--- config.mk ---
export PLATFORM = asap7
export DESIGN_NAME = adc_temp_sampler
export DESIGN_NICKNAME = d
export VERILOG_FILES = /design/src/rtl/adc_temp_sampler.sv
export SDC_FILE = /design/constraint.sdc
export NUM_CORES = 1
export LEC_CHECK = 0
export BUFFER_PORTS_ARGS = -buffer_cell BUFx4_ASAP7_75t_R
export CORE_MARGIN = 1
export CORE_UTILIZATION = 60
export CORNER = TC
export CTS_CLUSTER_SIZE = 8
export DETAILED_ROUTE_END_ITERATION = 10
export PLACE_DENSITY_LB_ADDON = 0.15
export SYNTH_ARGS = -nofsm -noshare
export SYNTH_HDL_FRONTEND = slang
export SYNTH_SLANG_ARGS = --single-unit
--- constraint.sdc ---
# times in ps, capacitances in fF
create_clock -name clk -period 820 [get_ports clk]
set_input_delay 82 -clock clk [delete_from_list [all_inputs] [get_ports clk]]
set_output_delay 82 -clock clk [all_outputs]
set_load 2 [all_outputs]
--- src/rtl/adc_temp_sampler.sv ---
// Sequencer for a 12-bit serial ADC: periodic bursts of conversions, config word out,
// sample in, and a truncated average of 2^AVG_LOG2 samples presented on adc_dout.
module adc_temp_sampler #(
    parameter int          CLK_DIV       = 2,
    parameter int          CONV_CYCLES   = 80,
    parameter int          SAMPLE_PERIOD = 50000,
    parameter int          AVG_LOG2      = 2,
    parameter logic [5:0]  CFG           = 6'b100010
) (
    input  logic        clk,
    input  logic        rst,
    input  logic        enable,
    input  logic        adc_sdo,
    output logic        adc_convst,
    output logic        adc_sclk,
    output logic        adc_din,
    output logic [11:0] adc_dout,
    output logic        dout_valid,
    output logic        busy
);

    localparam int TW = $clog2(SAMPLE_PERIOD + 1);
    localparam int CW = $clog2(CONV_CYCLES + 1);
    localparam int DW = $clog2(CLK_DIV + 1);
    localparam int AW = 12 + AVG_LOG2;
    localparam logic [TW-1:0] TIMER_LAST  = TW'(SAMPLE_PERIOD - 1);
    localparam logic [CW-1:0] CONV_LAST   = CW'(CONV_CYCLES - 1);
    localparam logic [DW-1:0] DIV_LAST    = DW'(CLK_DIV - 1);
    localparam logic [4:0]    SAMPLE_LAST = 5'((1 << AVG_LOG2) - 1);

    typedef enum logic [2:0] {
        IDLE   = 3'd0,
        CONV   = 3'd1,
        GAP    = 3'd2,
        SHIFT  = 3'd3,
        ACCUM  = 3'd4,
        UPDATE = 3'd5
    } state_t;

    state_t          state_r, next_state_s;
    logic [TW-1:0]   timer_r;
    logic            start_req_r;
    logic [CW-1:0]   conv_cnt_r;
    logic [DW-1:0]   div_cnt_r;
    logic [3:0]      bit_cnt_r;
    logic [11:0]     shift_r;
    logic [AW-1:0]   acc_r;
    logic [4:0]      sample_cnt_r;
    logic            convst_r, sclk_r, din_r, valid_r, busy_r;
    logic [11:0]     dout_r;

    logic            div_wrap_s, last_bit_s, last_sample_s, update_s;
    logic            sclk_next_s, din_next_s;
    logic [AW-1:0]   acc_sum_s;

    // Bit k of the 12-bit frame sent on adc_din: the config word MSB first, then zeros.
    function automatic logic cfg_bit(input logic [3:0] k);
        logic b;
        if (k < 4'd6) begin
            b = CFG[3'd5 - k[2:0]];
        end else begin
            b = 1'b0;
        end
        return b;
    endfunction

    assign div_wrap_s    = (div_cnt_r == DIV_LAST);
    assign last_bit_s    = (bit_cnt_r == 4'd11);
    assign last_sample_s = (sample_cnt_r == SAMPLE_LAST);
    assign acc_sum_s     = acc_r + AW'(shift_r);
    assign update_s      = (state_r == ACCUM) && last_sample_s;

    // Next-state decode for the conversion sequencer.
    always_comb begin
        next_state_s = state_r;
        case (state_r)
            IDLE:    if (start_req_r) next_state_s = CONV; else next_state_s = IDLE;
            CONV:    if (conv_cnt_r == CONV_LAST) next_state_s = GAP; else next_state_s = CONV;
            GAP:     next_state_s = SHIFT;
            SHIFT:   if (div_wrap_s && sclk_r && last_bit_s) next_state_s = ACCUM;
                     else next_state_s = SHIFT;
            ACCUM:   if (last_sample_s) next_state_s = UPDATE; else next_state_s = CONV;
            UPDATE:  next_state_s = IDLE;
            default: next_state_s = IDLE;
        endcase
    end

    // Next values of the serial lines; din changes only as sclk falls into a low phase.
    always_comb begin
        sclk_next_s = 1'b0;
        din_next_s  = 1'b0;
        case (state_r)
            GAP: begin
                sclk_next_s = 1'b0;
                din_next_s  = cfg_bit(4'd0);
            end
            SHIFT: begin
                if (div_wrap_s) begin
                    sclk_next_s = ~sclk_r;
                end else begin
                    sclk_next_s = sclk_r;
                end
                if (div_wrap_s && sclk_r) begin
                    if (last_bit_s) din_next_s = 1'b0;
                    else din_next_s = cfg_bit(bit_cnt_r + 4'd1);
                end else begin
                    din_next_s = din_r;
                end
            end
            default: begin
                sclk_next_s = 1'b0;
                din_next_s  = 1'b0;
            end
        endcase
    end

    // Period timer; a wrap leaves a request pending until IDLE consumes it.
    always_ff @(posedge clk or posedge rst) begin
        if (rst) begin
            timer_r     <= '0;
            start_req_r <= 1'b0;
        end else if (!enable) begin
            timer_r     <= '0;
            start_req_r <= 1'b0;
        end else begin
            if (timer_r == TIMER_LAST) timer_r <= '0;
            else timer_r <= timer_r + TW'(1'b1);
            if (timer_r == TIMER_LAST) start_req_r <= 1'b1;
            else if (state_r == IDLE && start_req_r) start_req_r <= 1'b0;
            else start_req_r <= start_req_r;
        end
    end

    // Sequencer state register.
    always_ff @(posedge clk or posedge rst) begin
        if (rst) state_r <= IDLE;
        else state_r <= next_state_s;
    end

    // Phase counters, receive shift register and accumulator.
    always_ff @(posedge clk or posedge rst) begin
        if (rst) begin
            conv_cnt_r   <= '0;
            div_cnt_r    <= '0;
            bit_cnt_r    <= 4'd0;
            shift_r      <= 12'd0;
            acc_r        <= '0;
            sample_cnt_r <= 5'd0;
        end else begin
            case (state_r)
                CONV: begin
                    if (conv_cnt_r == CONV_LAST) conv_cnt_r <= '0;
                    else conv_cnt_r <= conv_cnt_r + CW'(1'b1);
                end
                GAP: begin
                    div_cnt_r <= '0;
                    bit_cnt_r <= 4'd0;
                end
                SHIFT: begin
                    if (div_wrap_s) begin
                        div_cnt_r <= '0;
                        if (!sclk_r) shift_r <= {shift_r[10:0], adc_sdo};
                        else if (!last_bit_s) bit_cnt_r <= bit_cnt_r + 4'd1;
                    end else begin
                        div_cnt_r <= div_cnt_r + DW'(1'b1);
                    end
                end
                ACCUM: begin
                    acc_r        <= acc_sum_s;
                    sample_cnt_r <= sample_cnt_r + 5'd1;
                end
                UPDATE: begin
                    acc_r        <= '0;
                    sample_cnt_r <= 5'd0;
                end
                default: begin
                    conv_cnt_r <= conv_cnt_r;
                end
            endcase
        end
    end

    // Registered outputs; the average is latched on leaving the last ACCUM so it shows during UPDATE.
    always_ff @(posedge clk or posedge rst) begin
        if (rst) begin
            convst_r <= 1'b0;
            sclk_r   <= 1'b0;
            din_r    <= 1'b0;
            valid_r  <= 1'b0;
            busy_r   <= 1'b0;
            dout_r   <= 12'd4095;
        end else begin
            convst_r <= (next_state_s == CONV);
            busy_r   <= (next_state_s != IDLE);
            sclk_r   <= sclk_next_s;
            din_r    <= din_next_s;
            valid_r  <= update_s;
            if (update_s) dout_r <= acc_sum_s[AW-1:AVG_LOG2];
        end
    end

    assign adc_convst = convst_r;
    assign adc_sclk   = sclk_r;
    assign adc_din    = din_r;
    assign adc_dout   = dout_r;
    assign dout_valid = valid_r;
    assign busy       = busy_r;

endmodule

==> results_dict.tcl, run 1 <==
set metrics [dict create \
    status "finished clean" \
    dr_wl_m4_um 81 \
    ff2ff_setup_slack_ps 373 \
    synth-simple-area-share_pct 22.5 \
    area_growth_pct 12.9 \
    top_layer_used "M5" \
    rows 38 \
    yosysUniqueCellTypes 32 \
    synth_top_area_share_pct 46.5 \
    synth.area.top_cells "DFFASRHQNx1, NAND2x1, XOR2x2" \
    vias_per_cell 6.76 \
    grt_max_degree 65 \
    fillers 551 \
    seqCellArea_sq_um 30.7 \
    cts_num_sinks 81 \
    hpwlAfterDp_um 768 \
    layout.nets 549 \
    dieHeight_um 12.5 \
    worstSetupEndpointType "flop" \
    place_congestion 0.516 \
    fin_setup_tns_ps 0 \
    tightestPinTransition_ps 200 \
    numPortBuffers 20 \
    diodes 0 \
    grt_overflow 0 \
    drtAntennaViolNets 0 \
    setup_viol 0 \
    regToRegEndpoint "adc_dout[1]" \
    core_sq_um 107 \
    ys_ff_latch 81 \
    synth_comb_area_leader "simple AND/OR/NAND/NOR gates" \
    clockBufferDepth 2 \
    arrival_ps 496 \
    drc 0 \
    num_vias 4227 \
    powerDensity_nw_per_um2 1950 \
    critPathCapture "adc_dout[1]" \
    leakagePower_uw 0.0585 \
    finalCritPeriodShare_pct 54.5 \
    htreeDepth 3 \
    place_area_sq_um 72.7 \
    critPathKind "flop to flop" \
    cts-buffers-inserted 9 \
    die_width_um 12.5 \
    netlist_area_sq_um 66.0 \
    synth_compound_area_share_pct 14.9 \
    skew_ps 6.42 \
    holdWs_ps 32.8 \
    power_uw 145 \
    rsz0062_at_grt "no" \
    post-route-cell-area_sq_um 74.5 \
    multi_input_area_sq_um 31.7 \
    clk_pin_slew_ps 38 \
    synth-xor-area-share_pct 7.78 \
    wl_m3_um 569 \
    cts_root_buffer "BUFx2" \
    path_max_fanout 20 \
    drv_cap 0 \
    cts_hold_buf 0 \
    r2r-start "state_r[0]" \
    cp-start-kind "flop" \
    cts_setup_buffers 0 \
    routed_wirelength_um 1040 \
    cts_tree "done" \
    cts-resized-gates 0 \
    yosysSeqAreaShare_pct 46.5 \
    utilization_pct 69.6 \
    synth_fa_ha_area_share_pct 2.90 \
    clock_latency_ps 66 \
    start_util_pct 61.7 \
    final_hold_viol_count 0 \
    grt_pass1_vias 3969 \
    num_io_pins 21 \
    grt_pass1_wl_um 1750 \
    m2_length_um 374 \
    ir_drop_mv 1.13 \
    grt.total_usage_pct 8.63 \
    max-slew-margin-rel_pct 37.4 \
    worst_r2r_path_depth 5 \
    drtIter0Drc 102 \
    die_area_sq_um 156 \
    syn_avg_cell_area_sq_um 0.147 \
    drive_gt1_share_pct 26.4 \
    synthCells 448 \
    wire_per_inst_um 1.66 \
    critPathLaunch "state_r[0]" \
    hold_path_class "primary input to asynchronous set/reset pin" \
    crit_required_ps 869 \
    yosysTopAreaCell "DFFASRHQNx1" \
    fin_crit_ps 447 \
    dr.pass1.iters 3 \
    synth_warnings 1 \
    slew_violations 0 \
    timing.fmax_ghz 2.24 \
]
[layout make-up]
cell class | instances | area share, %
multi-input cells | 296 | 42.6
flip-flops and latches | 81 | 41.2
tie cells | 81 | 4.76
inverters | 54 | 3.19
well taps | 76 | 2.98
repair buffers | 21 | 2.86
clock buffers | 14 | 2.17
clock inverters | 2 | 0.235
[stage by stage]
| step | setup WS, ps | cells |
|---|---|---|
| floorplan | 410 | 528 |
| global placement | 394 | 609 |
| detailed placement | 380 | 609 |
| CTS | 372 | 625 |
| global route | 357 | 625 |
| finish | 373 | 625 |
[flip-flops by register name (all words and copies together) (netlist names), 2 cells and up]
| signal | count |
|---|---|
| conv_cnt_r | 7 |
| div_cnt_r | 2 |
| shift_r | 12 |
| state_r | 3 |
| acc_r | 14 |
| sample_cnt_r | 5 |
| bit_cnt_r | 4 |
| timer_r | 16 |
| adc_dout | 12 |
[power by group]
group          switching (uW)  leakage, uW  internal (uW)
Clock                    39.6      0.00222           35.5
Combinational            5.57       0.0449           1.16
Sequential              0.479       0.0114           62.8
Total                    45.7       0.0585           99.5
[synth_stat cells (all sizes together)]
cell type / number
OR3: 20
AO21: 20
AND3: 36
OR5: 5
OA222: 1
TIEHI: 1
OAI22: 3
MAJ: 13
NOR2: 14
AND2: 21
OR4: 8
FA: 1
AO221: 4
OR2: 14
NAND2: 38
OAI21: 10
XOR2: 20
OA31: 1
INV: 54
AND4: 4
OA21: 23
DFFASRHQN: 81
AO22: 7
OA211: 2
AOI211: 1
AND5: 1
BUF: 16
AOI221: 1
NOR3: 2
AOI21: 14
XNOR2: 12
[cell families (layout without fill, tap and decap cells)]
logic type / after synthesis / count (layout)
simple gates: 163 / 163
compound gates: 87 / 87
flops: 81 / 81
buf+inv: 70 / 91
xor+xnor: 32 / 32
fa+ha+maj: 14 / 14
other cells: 1 / 81
[routing by layer]
metal	vias up	GRT usage, %
M1	1612	-
M2	2396	18.9
M3	203	19.0
M4	16	2.23
M5	0	1.79
M6	0	0
M7	-	0
[worst min path at each step]
stage	to	slack, ps
finish	acc_r[4]	33
global route	shift_r[11]	31
CTS	acc_r[7]	33
detailed placement	bit_cnt_r[1]	64
global placement	bit_cnt_r[1]	63
floorplan	bit_cnt_r[1]	60
[worst max-delay path, cell delays in order (launching register included)]
cell         delay (ps)
DFFASRHQNx1         108
INVx1                74
OR3x1                61
OR5x1               117
NAND2x1              34
OA21x2               26
[layout by cell type (no fill, tap or decap), types with 4 or more instances in the layout]
master	count
OR5x1	5
XOR2x2	20
AO22x1	7
INVx1	53
BUFx2	9
OA21x2	23
XNOR2x2	12
AOI21x1	14
DFFASRHQNx1	81
NAND2x1	38
TIEHIx1	81
NOR2x1	14
OR3x1	20
AO21x1	20
OR2x2	14
AND4x1	4
OAI21x1	10
AND2x2	20
OR4x1	8
AO221x1	4
BUFx4	20
AND3x1	36
MAJx2	13
Note: power is estimated with default switching activity, not from simulation.
==> run 2, diff against run 1 <==
Clock period 820 ps to 430 ps, I/O delays scaled along.
==> results_dict.tcl, run 2 (synthesis results as in run 1) <==
set metrics [dict create \
    grt_pass1_vias 3902 \
    grt.total_usage_pct 8.65 \
    final_hold_viol_count 0 \
    place_inst 613 \
    numPortBuffers 20 \
    max-slew-margin-rel_pct 40.7 \
    power_uw 243 \
    area_growth_pct 12.7 \
    clockBufferDepth 2 \
    grt_pass1_wl_um 1740 \
    max_flop_register "timer_r" \
    skew_ps 6.36 \
    drc 0 \
    worstSetupEndpointType "flop" \
    ff2ff_setup_slack_ps 32 \
    status "finished clean" \
    setup_viol 0 \
    min_from "adc_sdo" \
    critPathLaunch "timer_r[0]" \
    htreeDepth 3 \
    routed_wirelength_um 1030 \
    vias_per_cell 6.77 \
    cp-start-kind "flop" \
    grt_overflow 0 \
    cpPeakStageDelay_ps 83 \
    slew_violations 0 \
    clk_pin_slew_ps 33 \
    hpwlAfterDp_um 749 \
    regToRegEndpoint "timer_r[15]" \
    final_cell_count_no_fill 629 \
    path_common_cell "OR4x1" \
    fin_setup_tns_ps 0 \
    fin_crit_ps 398 \
    path_cells "OR4x1 > OR4x1 > OR4x1 > OR4x1 > OR3x1 > XOR2x2 > AND2x4" \
    ir_drop_mv 1.45 \
    tightestPinTransition_ps 190 \
    die_area_sq_um 156 \
    die_width_um 12.5 \
    hold_path_depth 3 \
    largestRegisters "timer_r x16, acc_r x14" \
    powerDensity_nw_per_um2 3260 \
    drtIter0Drc 92 \
    holdWs_ps 19.6 \
    layout.nets 555 \
    timing.fmax_ghz 2.52 \
    num_vias 4259 \
    dieHeight_um 12.5 \
    start_util_pct 61.7 \
    drv_cap 0 \
    rsz0062_at_grt "no" \
    r2r-start "timer_r[0]" \
    clock_latency_ps 66 \
    cts_num_sinks 81 \
    num_io_pins 21 \
    path_max_fanout 5 \
    post-place-ws_ps 37.8 \
    place_congestion 0.531 \
    arrival_ps 450 \
    core_sq_um 107 \
    leakagePower_uw 0.0586 \
    final_cell_mix "DFFASRHQNx1, TIEHIx1, INVx1, NAND2x1, AND3x1" \
    slowest_stage "DFFASRHQNx1" \
    drive_gt1_share_pct 26.9 \
    cts-resized-gates 0 \
    cts_tree "done" \
    worst_r2r_path_depth 7 \
    grt_max_degree 44 \
    hold_path_class "primary input to flop" \
    rows 38 \
    crit_required_ps 483 \
    wire_per_inst_um 1.64 \
    fin_ws_ps 32.4 \
    drtAntennaViolNets 0 \
    dr.pass1.iters 4 \
    holdPathEnd "shift_r[0]" \
    diodes 0 \
    largest_reg_flops 16 \
    finalCritPeriodShare_pct 92.5 \
    critPathKind "flop to flop" \
    cts_root_buffer "BUFx2" \
    cts-buffers-inserted 9 \
]
==> run 2: changes by cell type in the layout (fill, tap and decap cells not counted) <==
| cell | change |
|---|---|
| BUFx6f | +1 |
| BUFx2 | +6 |
| BUFx3 | +3 |
| BUFx8 | -2 |
| BUFx10 | -2 |
| INVx4 | -2 |
==> run 2: metrics by stage <==
step / instance area (sq um) / util, %
5_1_grt: 74.4 / 69.6
2_1_floorplan: 69.5 / -
6_report: 74.4 / 69.6
4_1_cts: 74.2 / 69.4
3_3_place_gp: 73.1 / 68.3
3_5_place_dp: 73.1 / 68.3
==> run 2: cell type report <==
class,count,area [sq um]
tie,81,3.54
timing repair buffer,27,2.68
multi-input combinational,296,31.7
tap,76,2.22
fill,591,32.6
sequential,81,30.7
inverter,54,2.38
clock buffer,14,1.15
==> run 2: power by group <==
part / internal (uW) / switching (uW) / leakage [uW]
Sequential: 120 / 0.951 / 0.0114
Clock: 39.7 / 68.5 / 0.00119
Combinational: 2.62 / 10.8 / 0.0460
==> run 2: per-layer routing <==
| metal | global-route usage, % | routed length (um) | vias up |
|---|---|---|---|
| M1 | - | - | 1622 |
| M2 | 19.7 | 384 | 2406 |
| M3 | 18.3 | 545 | 208 |
| M4 | 1.60 | 75 | 23 |
| M5 | 2.82 | 24 | 0 |
| M6 | 0 | 0 | 0 |
| M7 | 0 | 0 | - |
==> run 2: critical path, delay by kind of cell, from the launching register on <==
kind	cells	cell delay, ps
flip-flops	1	83
XOR/XNOR	1	37
AND/OR/NAND/NOR	6	265
==> run 2: how the worst max path moves through the flow <==
stage / end / slack, ps / depth (start not counted)
after floorplan: timer_r[15] / 37 / 7
after global placement: timer_r[15] / 43 / 7
after detailed placement: timer_r[15] / 38 / 7
after CTS: timer_r[15] / 34 / 7
after global routing: timer_r[15] / 25 / 7
final: timer_r[15] / 32 / 7
==> run 2: repair_timing <==
item | CTS | global route
endpoints found under the hold margin | 0 | 6
setup buffers | 0 | 0
hold buffers | 0 | 2
==> run 3, diff against run 2 <==
==> constraint.sdc (replaced) <==
# times in ps, capacitances in fF
create_clock -name clk -period 430 [get_ports clk]
set_input_delay 107.5 -clock clk [delete_from_list [all_inputs] [get_ports clk]]
set_output_delay 107.5 -clock clk [all_outputs]
set_load 2 [all_outputs]
==> results_dict.tcl, run 3 (synthesis results as in run 1) <==
set metrics [dict create \
    status "finished clean" \
    clockBufferDepth 2 \
    clockPowerShare_pct 51.5 \
    max-slew-margin-rel_pct 38.4 \
    slowest_stage "DFFASRHQNx1" \
    place_congestion 0.534 \
    p_int_uw 190 \
    powerDensity_nw_per_um2 3690 \
    critPathKind "flop to flop" \
    area_growth_pct 13.9 \
    final_cell_mix "DFFASRHQNx1, TIEHIx1, INVx1, NAND2x1, AND3x1" \
    num_io_pins 21 \
    path_common_cell "OR4x1" \
    arrival_ps 450 \
    hpwlAfterDp_um 769 \
    skew_ps 6.09 \
    num_vias 4265 \
    cts_setup_buffers 0 \
    p_sw_share_pct 31.2 \
    fin_setup_tns_ps 0 \
    die_width_um 12.5 \
    m2_length_um 390 \
    die_area_sq_um 156 \
    place_inst 616 \
    hold_path_class "flop to flop" \
    path_cells "OR4x1 > OR4x1 > OR4x1 > OR4x1 > OR3x1 > XOR2x2 > AND2x4" \
    fin_crit_ps 397 \
    critPathTopFamily "simple AND/OR/NAND/NOR gates" \
    vias_per_cell 6.75 \
    wl_m3_um 545 \
    grt_max_degree 42 \
    drtIter0Drc 97 \
    cts_root_buffer "BUFx2" \
    final_cell_count_no_fill 632 \
    crit_required_ps 484 \
    dr.pass1.iters 3 \
    numPortBuffers 20 \
    cts_tree "done" \
    wire_per_inst_um 1.64 \
    power_uw 277 \
    cpPeakStageDelay_ps 82 \
    p_switching_uw 86.5 \
    clk_pin_slew_ps 38 \
    grt_pass1_wl_um 1750 \
    critPathBufInv 0 \
    setup_viol 0 \
    ff2ff_setup_slack_ps 33 \
    path_max_fanout 5 \
    cts-resized-gates 0 \
    largest_reg_flops 16 \
    dieHeight_um 12.5 \
    drtAntennaViolNets 0 \
    finalCritPeriodShare_pct 92.2 \
    tightestPinTransition_ps 197 \
    utilization_pct 70.3 \
    clock_latency_ps 65 \
    start_util_pct 61.7 \
    cts_hold_buf 0 \
    holdWs_ps 60.3 \
    cts_num_sinks 81 \
    routed_wirelength_um 1040 \
    seqPwrFrac_pct 43.6 \
    largestRegisters "timer_r x16, acc_r x14" \
    ir_drop_mv 1.82 \
    cts-buffers-inserted 9 \
    slew_violations 0 \
    drv_cap 0 \
    drive_gt1_share_pct 27.3 \
    grt.total_usage_pct 8.64 \
    diodes 0 \
    rows 38 \
    cp-start-kind "flop" \
    core_sq_um 107 \
    rsz0062_at_grt "no" \
    grt_pass1_vias 3912 \
    grt_overflow 0 \
    drc 0 \
    final_hold_viol_count 0 \
    timing.fmax_ghz 2.52 \
    dr_wl_m4_um 84 \
    leakagePower_uw 0.0600 \
    max_flop_register "timer_r" \
    worstSetupEndpointType "flop" \
    layout.nets 556 \
    top_layer_used "M5" \
    combPwrFrac_pct 4.9 \
    htreeDepth 3 \
]
==> run 3: worst paths after layout <==
check | depth (start not counted) | to | start
worst min register to register | 1 | bit_cnt_r[1] | bit_cnt_r[1]
min in group asynchronous | 2 | acc_r[3] | rst
worst min-delay path | 1 | bit_cnt_r[1] | bit_cnt_r[1]
worst max-delay path | 7 | timer_r[15] | timer_r[0]
worst max register to register | 7 | timer_r[15] | timer_r[0]
max in group asynchronous | 3 | acc_r[13] | rst
==> run 3: power by group through the flow <==
stage / clock network [uW] / registers, uW / logic, uW
detailed placement: 0 / 126 / 13.3
finish: 143 / 121 / 13.5
floorplan: 0 / 125 / 10.9
CTS: 144 / 121 / 13.3
global placement: 0 / 125 / 13.2
global route: 150 / 121 / 14.8
==> run 3: area by class of cell <==
class | count | area (sq um)
Fill cell | 546 | 31.8
Tap cell | 76 | 2.22
Clock inverter | 2 | 0.175
Multi-Input combinational cell | 296 | 31.7
Sequential cell | 81 | 30.7
Inverter | 54 | 2.38
Tie cell | 81 | 3.54
Clock buffer | 14 | 1.62
Timing Repair Buffer | 28 | 2.80
==> run 3: metal layers <==
metal	global-route usage [%]	vias to the layer above
M7	0	-
M4	1.78	26
M5	2.54	0
M6	0	0
M3	18.2	228
M1	-	1626
M2	19.7	2385
==> run 3: per-stage QoR <==
step	setup WS (ps)	instance area, sq um
6_report	33.4	75.1
5_1_grt	24.0	75.1
4_1_cts	34.5	75.1
3_5_place_dp	39.0	73.3
3_3_place_gp	43.1	73.3
2_1_floorplan	37.5	69.5
